===== config.mk =====
export PLATFORM = ihp-sg13g2
export DESIGN_NAME = delay_line_reg
export DESIGN_NICKNAME = d
export VERILOG_FILES = /design/src/rtl/delay_line_pkg.sv /design/src/rtl/delay_line_stage.sv /design/src/rtl/delay_line_reg.sv
export SDC_FILE = /design/constraint.sdc
export NUM_CORES = 1
export LEC_CHECK = 0
export BUFFER_PORTS_ARGS = -buffer_cell sg13g2_buf_2
export CORE_UTILIZATION = 45
export CTS_CLUSTER_DIAMETER = 30
export CTS_CLUSTER_SIZE = 5
export DETAILED_ROUTE_END_ITERATION = 10
export MAX_ROUTING_LAYER = Metal4
export PLACE_DENSITY = 0.65
export SLEW_MARGIN = 20
export SYNTH_ARGS = -nofsm -noshare
export SYNTH_HDL_FRONTEND = slang
export SYNTH_SLANG_ARGS = --single-unit

===== constraint.sdc =====
create_clock -name clk -period 2.12 [get_ports clk]
set_input_delay 0.212 -clock clk [delete_from_list [all_inputs] [get_ports clk]]
set_output_delay 0.212 -clock clk [all_outputs]
set_load 0.02 [all_outputs]

===== src/rtl/delay_line_pkg.sv =====
// Shared types and helpers for the programmable delay line.
package delay_line_pkg;

    typedef enum logic [1:0] {
        LOAD,
        RUN,
        DRAIN
    } dl_state_e;

    localparam int unsigned DL_MIN_DELAY = 1;

    // Width needed to hold any delay value 0..max_delay.
    function automatic int unsigned dl_dw(input int unsigned max_delay);
        return $clog2(max_delay + 1);
    endfunction

    // Map a raw delay request onto the legal range 1..max_delay.
    function automatic int unsigned dl_clamp(input int unsigned sel,
                                             input int unsigned max_delay);
        if (sel < DL_MIN_DELAY) begin
            return DL_MIN_DELAY;
        end
        if (sel > max_delay) begin
            return max_delay;
        end
        return sel;
    endfunction

endpackage


===== src/rtl/delay_line_stage.sv =====
// One delay-line stage: a resettable valid bit plus an unreset data register.
module delay_line_stage #(
    parameter int unsigned WIDTH = 8
) (
    input  logic             clk,
    input  logic             reset,
    input  logic             valid_i,
    input  logic [WIDTH-1:0] data_i,
    input  logic             clear_i,
    output logic             valid_o,
    output logic [WIDTH-1:0] data_o
);

    logic             valid_q;
    logic [WIDTH-1:0] data_q;

    // Valid bit; clear_i kills the incoming beat (beyond active depth or flush).
    always_ff @(posedge clk or posedge reset) begin
        if (reset) begin
            valid_q <= 1'b0;
        end else begin
            valid_q <= valid_i & ~clear_i;
        end
    end

    // Data payload; meaningless whenever valid_q is low, so no reset.
    always_ff @(posedge clk) begin
        data_q <= data_i;
    end

    assign valid_o = valid_q;
    assign data_o  = data_q;

endmodule


===== src/rtl/delay_line_reg.sv =====
// Runtime-programmable fixed-latency delay line with drain-and-reload reprogramming.
module delay_line_reg
    import delay_line_pkg::*;
#(
    parameter int unsigned      WIDTH     = 8,
    parameter int unsigned      MAX_DELAY = 8,
    parameter logic [WIDTH-1:0] RESET_VAL = '0,
    localparam int unsigned     DW        = dl_dw(MAX_DELAY)
) (
    input  logic             clk,
    input  logic             reset,
    input  logic             in_valid,
    input  logic [WIDTH-1:0] in_data,
    output logic             in_ready,
    input  logic [DW-1:0]    delay_sel,
    input  logic             flush,
    output logic             out_valid,
    output logic [WIDTH-1:0] out_data,
    output logic             busy,
    output logic [DW-1:0]    cur_delay
);

    dl_state_e        state_q, state_d;
    logic [DW-1:0]    cur_delay_q, cur_delay_d;
    logic [DW-1:0]    occ_q, occ_d;
    logic [DW-1:0]    req;
    logic             accept;

    logic [MAX_DELAY-1:0] stg_valid;
    logic [MAX_DELAY-1:0] stg_valid_in;
    logic [MAX_DELAY-1:0] stg_clear;
    logic [WIDTH-1:0]     stg_data    [MAX_DELAY];
    logic [WIDTH-1:0]     stg_data_in [MAX_DELAY];
    logic [WIDTH-1:0]     tap_data;

    // Clamped delay request.
    always_comb begin
        req = DW'(dl_clamp(32'(delay_sel), MAX_DELAY));
    end

    // Ready only in RUN with a stable request; kept apart from the FSM to avoid a
    // false loop through accept -> occupancy -> drain-done.
    always_comb begin
        in_ready = 1'b0;
        if (!flush && state_q == RUN) begin
            in_ready = (req == cur_delay_q);
        end
    end

    assign accept = in_valid & in_ready;

    // Shift chain; stages at or beyond the active depth never hold a valid beat.
    for (genvar i = 0; i < int'(MAX_DELAY); i++) begin : g_stage
        if (i == 0) begin : g_head
            assign stg_valid_in[i] = accept;
            assign stg_data_in[i]  = in_data;
        end else begin : g_body
            assign stg_valid_in[i] = stg_valid[i-1];
            assign stg_data_in[i]  = stg_data[i-1];
        end
        assign stg_clear[i] = flush | (i >= int'(cur_delay_q));

        delay_line_stage #(
            .WIDTH (WIDTH)
        ) u_stage (
            .clk     (clk),
            .reset   (reset),
            .valid_i (stg_valid_in[i]),
            .data_i  (stg_data_in[i]),
            .clear_i (stg_clear[i]),
            .valid_o (stg_valid[i]),
            .data_o  (stg_data[i])
        );
    end

    // Output tap at stage cur_delay-1.
    always_comb begin
        out_valid = 1'b0;
        tap_data  = stg_data[0];
        for (int unsigned i = 0; i < MAX_DELAY; i++) begin
            if (i == 32'(cur_delay_q) - 32'd1) begin
                out_valid = stg_valid[i];
                tap_data  = stg_data[i];
            end
        end
    end

    assign out_data  = out_valid ? tap_data : RESET_VAL;
    assign busy      = (occ_q != '0);
    assign cur_delay = cur_delay_q;

    // In-flight beat count: up on accept, down as the tap beat leaves.
    always_comb begin
        occ_d = occ_q;
        if (flush) begin
            occ_d = '0;
        end else if (accept && !out_valid) begin
            occ_d = occ_q + 1'b1;
        end else if (!accept && out_valid) begin
            occ_d = occ_q - 1'b1;
        end
    end

    // FSM next state; flush overrides everything and forces a reload.
    always_comb begin
        state_d     = state_q;
        cur_delay_d = cur_delay_q;
        if (flush) begin
            state_d = LOAD;
        end else begin
            unique case (state_q)
                LOAD: begin
                    cur_delay_d = req;
                    state_d     = RUN;
                end
                RUN: begin
                    if (req != cur_delay_q) begin
                        state_d = DRAIN;
                    end
                end
                DRAIN: begin
                    // No shortcut back to RUN even if the request reverts.
                    if (occ_d == '0) begin
                        state_d = LOAD;
                    end
                end
                default: state_d = LOAD;
            endcase
        end
    end

    // Control state registers.
    always_ff @(posedge clk or posedge reset) begin
        if (reset) begin
            state_q     <= LOAD;
            cur_delay_q <= DW'(MAX_DELAY);
            occ_q       <= '0;
        end else begin
            state_q     <= state_d;
            cur_delay_q <= cur_delay_d;
            occ_q       <= occ_d;
        end
    end

endmodule


==> results of run 1 <==
## cell type report
type	instances	area, µm²	area share, %
Timing Repair Buffer	63	598.8	7.770
Sequential cell	82	4017	52.13
Inverter	16	101.6	1.319
Clock inverter	14	76.20	0.9889
Multi-Input combinational cell	191	2056	26.68
Tie cell	64	464.5	6.028
Clock buffer	17	391.9	5.086
## per-stage QoR
| stage | instances | instance area [µm²] |
|---|---|---|
| 4_1_cts | 442 | 7660 |
| 2_1_floorplan | 368 | 6911 |
| 3_3_place_gp | 403 | 7062 |
| 3_5_place_dp | 403 | 7062 |
| 5_1_grt | 447 | 7706 |
| 6_report | 447 | 7706 |
## layer usage
metal	wire [µm]	vias to the layer above	part of all wire, %	global-route usage (%)
Metal5	0	-	0	-
Metal3	3997	27	42	8.851
Metal4	84	0	0.88	0
Metal1	-	1336	-	-
Metal2	5413	1096	57	15.71
## final timing paths
check,slack [ns],to,cells after the start
max,0.16,out_data[0],9
min,0.07,cur_delay[1],3
max reg2reg,0.42,occ_q[3],9
min reg2reg,0.20,g_stage[3].u_stage.data_o[2],0
max in group asynchronous,1.67,g_stage[5].u_stage.valid_o,3
min in group asynchronous,0.13,state_q[0],2
## cell families after synthesis
kind of cell,after synthesis
buf+inv,31
simple gates,95
flops,82
compound gates,66
other cells,1
mux,27
xor+xnor,3
## timing repair
item                                   CTS  global route
setup endpoints to repair                0             7
setup buffers                            0             5
hold buffers                             8             0
endpoints found under the hold margin    8             0
## cell usage after synthesis
cell type   n
a21o_1      7
a21oi_1    14
a21oi_2     1
a221oi_1    6
a22oi_1    17
and2_1      6
and3_1      2
and4_1      1
buf_1       3
buf_16      2
buf_2       4
buf_4       2
buf_8       4
dfrbpq_1   82
inv_1      14
inv_2       1
inv_8       1
mux2_1     27
nand2_1     6
nand2_2     2
nand2b_1    5
nand3_1     4
nor2_1     41
nor2_2      2
nor2b_1     8
nor3_1     12
nor3_2      1
nor4_1      1
nor4_2      1
o21ai_1    21
or2_1       1
or4_1       2
tiehi       1
xnor2_1     2
xor2_1      1
## power by group
part           switching, µW  total [µW]  internal [µW]
sequential              37.1        2180           2140
combinational            224         398            174
clock                    412        1000            589
## flip-flops by register name, summed over array words and instances, names as in the netlist
| register | count |
|---|---|
| g_stage.u_stage.data_o | 64 |
| g_stage.u_stage.valid_o | 8 |
| cur_delay | 4 |
| occ_q | 4 |
| state_q | 2 |
## worst reg2reg max path, stage delays in order, from the launching register on
cell and delay [ns]:
dfrbpq_1 0.26, buf_1 0.18, and2_1 0.12, a22oi_1 0.08
nor2b_1 0.06, nor4_2 0.26, buf_1 0.20, nor4_1 0.10
a22oi_1 0.14, mux2_1 0.18
==> results.ini, run 1 <==
[cts]
clk_pin_slew_ns = 0.04
clk_latency_ns = 0.34
h-tree-depth = 4
numCtsBuffers = 17
ctsResizeCount = 0
cts_tree = built
cts_buffer_depth = 2
root_buffer = buf_4
cts.sinks = 82

[critical_path]
crit_chain = buf_2 -> buf_1 -> mux2_1 -> a22oi_1 -> o21ai_1 -> a21o_1 -> a22oi_1 -> nor2_1 -> buf_2
critPathLaunch = cur_delay[0]
cp.arrival_ns = 1.75
r2r-start = cur_delay[0]
critical_path_class = flip-flop to output port
critPathSlowestCell = dfrbpq_1
crit_fanout = 8
slowest_delay_ns = 0.29
worstPathBufferInverterCount = 3
critical_path_required_ns = 1.91
path_delay_family = buffers and inverters
end_kind = output port
start_kind = flip-flop

[routing]
drtAntennaViolNets = 0
drtPass1Iterations = 4
drc = 0
routed_wl_um = 9495
drt-initial-drc-count = 88
via_count = 2459
wire_per_inst_um = 21.24
via_per_inst = 5.501

[final_layout]
final_cell_mix = dfrbpq_1, tiehi, nor2_1, buf_2, inv_1
nets = 451
fillCellCount = 768
drive_gt1_share_pct = 13.65
final_core_util_pct = 55.24
final_common_cell = dfrbpq_1
diodes = 0
syn2layout_area_growth_pct = 19.40

[floorplanning]
die_height_um = 154.8
num_rows = 31
die_area_um2 = 23950
ios = 31
fp.dieW_um = 154.8
initial_core_util_pct = 46.27
core_area_um2 = 13950
n_tap_cell = 0

[sta]
hold_slack_ns = 0.06774
worst_slack_ns = 0.1609
fin_setup_tns_ns = 0
relSlewSlack_pct = 80.20
fin_worst_skew_ns = 0.002344
fin_crit_ns = 1.959
hold_violations = 0
setup-violations-final = 0
slew_violations = 0
worstMarginPinSlew_ns = 0.4965
rsz0062_at_grt = false
fin_crit_sh_pct = 92.41
max_freq_ghz = 0.5104
drv_fanout = 1

[status]
status = complete, but fails checks
violations = max-fanout violations

[yosys]
yosys.area_share.simple_pct = 12.85
ys_warn_count = 1
synthXorXnorAreaFrac_pct = 0.6748
synth_compound_area_share_pct = 10.73
syn_avg_cell_area_um2 = 21.16
synth_comb_area_leader = simple AND/OR/NAND/NOR gates
synthDistinctLibCells = 35
syn_area_um2 = 6454
yosys.area.top_type = dfrbpq_1
yosysTopAreaCellShare_pct = 62.25
synth-seq-area-share_pct = 62.25
ys_top_cells_by_area = dfrbpq_1, mux2_1, nor2_1, o21ai_1, a22oi_1
synth_cells = 305
synthMuxAreaShare_pct = 7.591
synth-seq-cells = 82

[global_route]
grt_pass1_wl_um = 16080
antenna_found_initial = 0
grt_pass1_vias = 2635
grt_overflow_total = 0
grt_max_degree = 17
track_usage_pct = 8.248

[power_and_ir_drop]
p_per_area_nw_per_um2 = 464.0
power_leakage_uw = 0.4302
power_uw = 3576
ir_drop_mv = 7.640

[job]
cap_violations = 0

[placement]
dp_hpwl_um = 7137
routabilityCongestion = 0.5600
io_buffers = 30
dpl_worst_slack_ns = 0.4513

[min_path]
hold_start = delay_sel[1]
hold_class = input port to flip-flop

(Power assumes the default switching activity.)
==> inputs of run 2 (changes only) <==
--- a/config.mk
+++ b/config.mk
@@ -6,12 +6,12 @@
 export NUM_CORES = 1
 export LEC_CHECK = 0
 export BUFFER_PORTS_ARGS = -buffer_cell sg13g2_buf_2
-export CORE_UTILIZATION = 45
+export CORE_UTILIZATION = 57
 export CTS_CLUSTER_DIAMETER = 30
 export CTS_CLUSTER_SIZE = 5
 export DETAILED_ROUTE_END_ITERATION = 10
 export MAX_ROUTING_LAYER = Metal4
-export PLACE_DENSITY = 0.65
+export PLACE_DENSITY = 0.8
 export SLEW_MARGIN = 20
 export SYNTH_ARGS = -nofsm -noshare
 export SYNTH_HDL_FRONTEND = slang
==> results.ini, run 2 (same netlist as run 1, synthesis figures left out) <==
[sta]
worstMarginPinSlew_ns = 0.4844  ; was 0.4965 ns
max_freq_ghz = 0.5121  ; was 0.5104 GHz
slew_violations = 0  ; unchanged
rsz0062_at_grt = false  ; unchanged
setup-violations-final = 0  ; unchanged
hold_violations = 0  ; unchanged
fin_crit_ns = 1.953  ; was 1.959 ns
fin_setup_tns_ns = 0  ; unchanged
relSlewSlack_pct = 80.68  ; was 80.20%
fin_worst_skew_ns = 0.002692  ; was 0.002344 ns
drv_fanout = 1  ; unchanged
fin_crit_sh_pct = 92.11  ; was 92.41%

[min_path]
hold_start = delay_sel[2]  ; was delay_sel[1]
hold_class = input port to flip-flop  ; unchanged

[cts]
cts.sinks = 82  ; unchanged
clk_latency_ns = 0.33  ; was 0.34 ns
cts_buffer_depth = 2  ; unchanged
h-tree-depth = 4  ; unchanged
root_buffer = buf_4  ; unchanged
numCtsBuffers = 17  ; unchanged
clk_pin_slew_ns = 0.04  ; about the same
cts_tree = built  ; unchanged

[routing]
drtPass1Iterations = 4  ; unchanged
drc = 0  ; unchanged
top_layer = Metal4  ; unchanged
via_per_inst = 5.531  ; was 5.501
routed_wl_um = 9250  ; was 9495 µm
routed-wl-metal4_um = 278  ; was 84 µm
drt-initial-drc-count = 121  ; was 88
metal2Wirelength_um = 4972  ; was 5413 µm
drtAntennaViolNets = 0  ; unchanged
wire_per_inst_um = 20.74  ; was 21.24 µm
via_count = 2467  ; was 2,459
metal3_length_um = 3999  ; was 3997 µm

[final_layout]
syn2layout_area_growth_pct = 19.23  ; was 19.40%
final_cell_mix = dfrbpq_1, tiehi, nor2_1, buf_2, inv_1  ; unchanged
diodes = 0  ; unchanged
fillCellCount = 491  ; was 768
fin_area_um2 = 7695  ; was 7706 µm²
nets = 450  ; was 451
seq_area_um2 = 4017  ; unchanged
final_core_util_pct = 71.07  ; was 55.24%
multi_input_area_um2 = 2056  ; unchanged
largest_reg_flops = 64  ; unchanged
final_common_cell = dfrbpq_1  ; unchanged
drive_gt1_share_pct = 13.23  ; was 13.65%

[critical_path]
r2r-start = cur_delay[0]  ; unchanged
critical_path_required_ns = 1.91  ; about the same
critical_path_class = flip-flop to output port  ; unchanged
critPathSlowestCell = dfrbpq_1  ; unchanged
crit_chain = and2_1 -> and3_1 -> mux2_1 -> a21o_1 -> a22oi_1 -> nor2_1 -> buf_2  ; was buf_2 -> buf_1 -> mux2_1 -> a22oi_1 -> o21ai_1 -> a21o_1 -> a22oi_1 -> nor2_1 -> buf_2
path_delay_family = simple AND/OR/NAND/NOR gates  ; was buffers and inverters
worst-r2r-setup-slack_ns = 0.56  ; was 0.42 ns
worstPathBufferInverterCount = 1  ; was 3
slowest_delay_ns = 0.32  ; was 0.29 ns
endpoint = out_data[6]  ; was out_data[0]
end_kind = output port  ; unchanged
path_depth = 7  ; was 9
rr_endpoint = occ_q[0]  ; was occ_q[3]
ff2ff_path_depth = 10  ; was 9
crit_fanout = 8  ; unchanged
start_kind = flip-flop  ; unchanged
critPathLaunch = cur_delay[1]  ; was cur_delay[0]
cp.arrival_ns = 1.74  ; was 1.75 ns

[global_route]
grt_max_degree = 17  ; unchanged
track_usage_pct = 9.319  ; was 8.248%
grt_overflow_total = 0  ; unchanged
grt_pass1_wl_um = 15080  ; was 16,080 µm
antenna_found_initial = 0  ; unchanged
grt_pass1_vias = 2479  ; was 2,635

[floorplanning]
fp.dieW_um = 141.4  ; was 154.8 µm
initial_core_util_pct = 59.61  ; was 46.27%
die_area_um2 = 20000  ; was 23,950 µm²
die_height_um = 141.4  ; was 154.8 µm
ios = 31  ; unchanged
num_rows = 27  ; was 31
n_tap_cell = 0  ; unchanged
core_area_um2 = 10830  ; was 13,950 µm²

[placement]
io_buffers = 30  ; unchanged
dp_hpwl_um = 6922  ; was 7137 µm
routabilityCongestion = 0.5610  ; was 0.5600
place_area_um2 = 7056  ; was 7062 µm²

[power_and_ir_drop]
p_per_area_nw_per_um2 = 462.3  ; was 464.0 nW/µm²
power_leakage_uw = 0.2447  ; was 0.4302 µW
ir_drop_mv = 5.444  ; was 7.640 mV

[job]
cap_violations = 0  ; unchanged

[status]
violations = max-fanout violations  ; unchanged
status = complete, but fails checks  ; unchanged

-- run 2: cell count changes in the layout (fill, tap and decap cells not counted), sizes merged --
cell | previous run | this run
buf | 72 | 71
-- run 2: final cells by class --
type	count	area share [%]
tie	64	6.036
clock buffer	17	5.093
inverter	16	1.320
multi-input combinational	191	26.72
timing repair buffer	62	7.640
clock inverter	14	0.9903
sequential	82	52.20
-- run 2: worst min-delay path by stage --
stage / end / slack [ns] / cells past startpoint
global placement: g_stage[3].u_stage.data_o[0] / 0.19 / 0
detailed placement: g_stage[7].u_stage.data_o[0] / 0.20 / 0
floorplan: g_stage[2].u_stage.data_o[0] / 0.19 / 0
finish: cur_delay[2] / 0.08 / 3
CTS: cur_delay[2] / 0.06 / 3
global route: cur_delay[2] / 0.07 / 3
-- run 2: per-stage QoR --
stage	power (µW)	hold WS, ns	setup slack (ns)	cells
6_report	3557	0.07844	0.1673	446
3_5_place_dp	2567	0.1964	0.4573	403
4_1_cts	3573	0.06480	0.1006	442
5_1_grt	3698	0.06900	0.03498	446
3_3_place_gp	2558	0.1944	0.5092	403
2_1_floorplan	2525	0.1928	0.6962	368
-- run 2: repair_timing --
| action | 4_1_cts | 5_1_grt |
|---|---|---|
| hold buffers | 8 | 0 |
| setup buffers | 0 | 4 |
| endpoints found under the setup margin | 0 | 7 |
| endpoints found under the hold margin | 8 | 0 |
| resized for setup | 0 | 2 |
-- run 2: metal layers --
metal   vias to the layer above  global-route usage (%)
Metal2                     1091                   16.97
Metal1                     1333                       -
Metal4                        0                  0.1162
Metal3                       43                   10.51
Metal5                        -                       -
-- run 2: power by group --
part	internal (µW)	switching [µW]	total, µW
registers	2140	41.4	2180
clock network	588	401	989
logic	169	218	387
-- run 2: worst min-delay path, stage by stage --
cell and delay [ns]:
buf_2 0.07, nand3_1 0.04, o21ai_1 0.04
==> inputs of run 3 (changes only) <==
==> constraint.sdc (replaced) <==
create_clock -name clk -period 2.12 [get_ports clk]
set_input_delay 0.106 -clock clk [delete_from_list [all_inputs] [get_ports clk]]
set_output_delay 0.106 -clock clk [all_outputs]
set_load 0.02 [all_outputs]
==> results.ini, run 3 (same netlist as run 1, synthesis figures left out) <==
[floorplanning]
ios = 31  ; unchanged
n_tap_cell = 0  ; unchanged
die_height_um = 141.4  ; unchanged
core_area_um2 = 10830  ; unchanged
initial_core_util_pct = 59.61  ; unchanged
num_rows = 27  ; unchanged
fp.dieW_um = 141.4  ; unchanged
die_area_um2 = 20000  ; unchanged

[routing]
wire_per_inst_um = 21.31  ; was 20.74 µm
via_per_inst = 5.531  ; about the same
via_count = 2489  ; was 2,467
routed_wl_um = 9588  ; was 9250 µm
drt-initial-drc-count = 199  ; was 121
drtAntennaViolNets = 0  ; unchanged
routed-wl-metal4_um = 307  ; was 278 µm
drc = 0  ; unchanged
drtPass1Iterations = 4  ; unchanged
metal2Wirelength_um = 5148  ; was 4972 µm
metal3_length_um = 4132  ; was 3999 µm

[cts]
clk_latency_ns = 0.34  ; was 0.33 ns
numCtsBuffers = 17  ; unchanged
ctsResizeCount = 0  ; unchanged
h-tree-depth = 4  ; unchanged
cts.sinks = 82  ; unchanged
root_buffer = buf_4  ; unchanged
cts_buffer_depth = 2  ; unchanged
clk_pin_slew_ns = 0.04  ; about the same
cts_tree = built  ; unchanged

[critical_path]
critical_path_class = flip-flop to output port  ; unchanged
crit_fanout = 8  ; unchanged
critical_path_required_ns = 2.01  ; was 1.91 ns
worst-r2r-setup-slack_ns = 0.59  ; was 0.56 ns
end_kind = output port  ; unchanged
start_kind = flip-flop  ; unchanged
cp.arrival_ns = 1.77  ; was 1.74 ns

[sta]
hold_violations = 0  ; unchanged
slew_violations = 0  ; unchanged
fin_crit_sh_pct = 88.45  ; was 92.11%
setup-violations-final = 0  ; unchanged
relSlewSlack_pct = 80.45  ; was 80.68%
rsz0062_at_grt = false  ; unchanged
fin_crit_ns = 1.875  ; was 1.953 ns
drv_fanout = 1  ; unchanged
fin_setup_tns_ns = 0  ; unchanged
max_freq_ghz = 0.5333  ; was 0.5121 GHz
fin_worst_skew_ns = 0.004802  ; was 0.002692 ns
worstMarginPinSlew_ns = 0.4903  ; was 0.4844 ns

[power_and_ir_drop]
clockPowerShare_pct = 27.9  ; was 27.8%
p_per_area_nw_per_um2 = 460.7  ; was 462.3 nW/µm²
p_comb_share_pct = 11.2  ; was 10.9%
p_int_uw = 2902  ; was 2896 µW
p_seq_share_pct = 60.9  ; was 61.3%
power_switching_uw = 673.7  ; was 661.1 µW
switching_share_pct = 18.84  ; was 18.58%
ir_drop_mv = 8.369  ; was 5.444 mV
power_leakage_uw = 0.2397  ; was 0.2447 µW

[final_layout]
final_cell_mix = dfrbpq_1, tiehi, nor2_1, buf_2, inv_1  ; unchanged
diodes = 0  ; unchanged
syn2layout_area_growth_pct = 20.27  ; was 19.23%
nets = 454  ; was 450
largest_reg_flops = 64  ; unchanged
drive_gt1_share_pct = 13.33  ; was 13.23%
final_core_util_pct = 71.69  ; was 71.07%
final_common_cell = dfrbpq_1  ; unchanged

[global_route]
grt_overflow_total = 0  ; unchanged
antenna_found_initial = 0  ; unchanged
track_usage_pct = 9.924  ; was 9.319%
grt_pass1_wl_um = 16020  ; was 15,080 µm
grt_max_degree = 17  ; unchanged
grt_pass1_vias = 2593  ; was 2,479

[placement]
routabilityCongestion = 0.5604  ; was 0.5610
dp_hpwl_um = 7050  ; was 6922 µm
io_buffers = 30  ; unchanged

[status]
status = complete, but fails checks  ; unchanged
violations = max-fanout violations  ; unchanged

[min_path]
hold_class = input port to flip-flop  ; unchanged

[job]
cap_violations = 0  ; unchanged

## run 3: power by group through the flow
stage / registers [µW] / clock network (µW) / logic, µW
detailed placement: 2200 / 0 / 378
global placement: 2190 / 0 / 372
finish: 2180 / 997 / 402
global route: 2180 / 1090 / 443
CTS: 2180 / 1020 / 393
floorplan: 2190 / 0 / 337
## run 3: path summary, 6_finish.rpt
check / start / endpoint / cells after the start
min in group asynchronous: reset / cur_delay[1] / 2
worst max register to register: cur_delay[0] / occ_q[3] / 9
worst min register to register: g_stage[2].u_stage.data_o[6] / g_stage[3].u_stage.data_o[6] / 0
max in group asynchronous: reset / g_stage[3].u_stage.valid_o / 3
worst min-delay path: in_valid / g_stage[0].u_stage.valid_o / 2
worst max-delay path: cur_delay[0] / out_data[0] / 10
## run 3: cell type report
type | count | area [µm²]
sequential | 82 | 4017
inverter | 16 | 101.6
timing repair buffer | 66 | 655.0
clock buffer | 17 | 391.9
tie | 64 | 464.5
clock inverter | 14 | 76.20
multi-input combinational | 191 | 2056
fill | 483 | 3065
## run 3: per-stage QoR
step / cells / total power (µW) / area [µm²] / setup WS [ns] / hold WS [ns]
after floorplan: 368 / 2525 / 6911 / 0.8022 / 0.1382
after global placement: 404 / 2565 / 7069 / 0.6242 / 0.1940
after detailed placement: 404 / 2575 / 7069 / 0.5706 / 0.1970
after CTS: 446 / 3593 / 7717 / 0.1731 / 0.001291
after global routing: 450 / 3716 / 7762 / 0.05376 / 0.009114
final: 450 / 3576 / 7762 / 0.2449 / 0.02885
## run 3: metal layers
metal,vias to the layer above,share of wire (%),GRT usage (%)
Metal5,-,0,-
Metal4,0,3.2,0.09298
Metal3,52,43,10.83
Metal2,1087,54,18.57
Metal1,1350,-,-
## run 3: critical path, stage by stage, from the launching register on
cell      delay (ns)
dfrbpq_1        0.25
buf_2           0.16
buf_2           0.15
buf_1           0.16
mux2_1          0.19
a22oi_1         0.08
o21ai_1         0.07
a21o_1          0.13
a22oi_1         0.09
nor2_1          0.05
buf_2           0.10
## run 3: timing repair
item | in CTS | in global routing
hold buffers | 11 | 1
endpoints found under the hold margin | 11 | 3
endpoints found under the setup margin | 0 | 1
setup buffers | 0 | 3
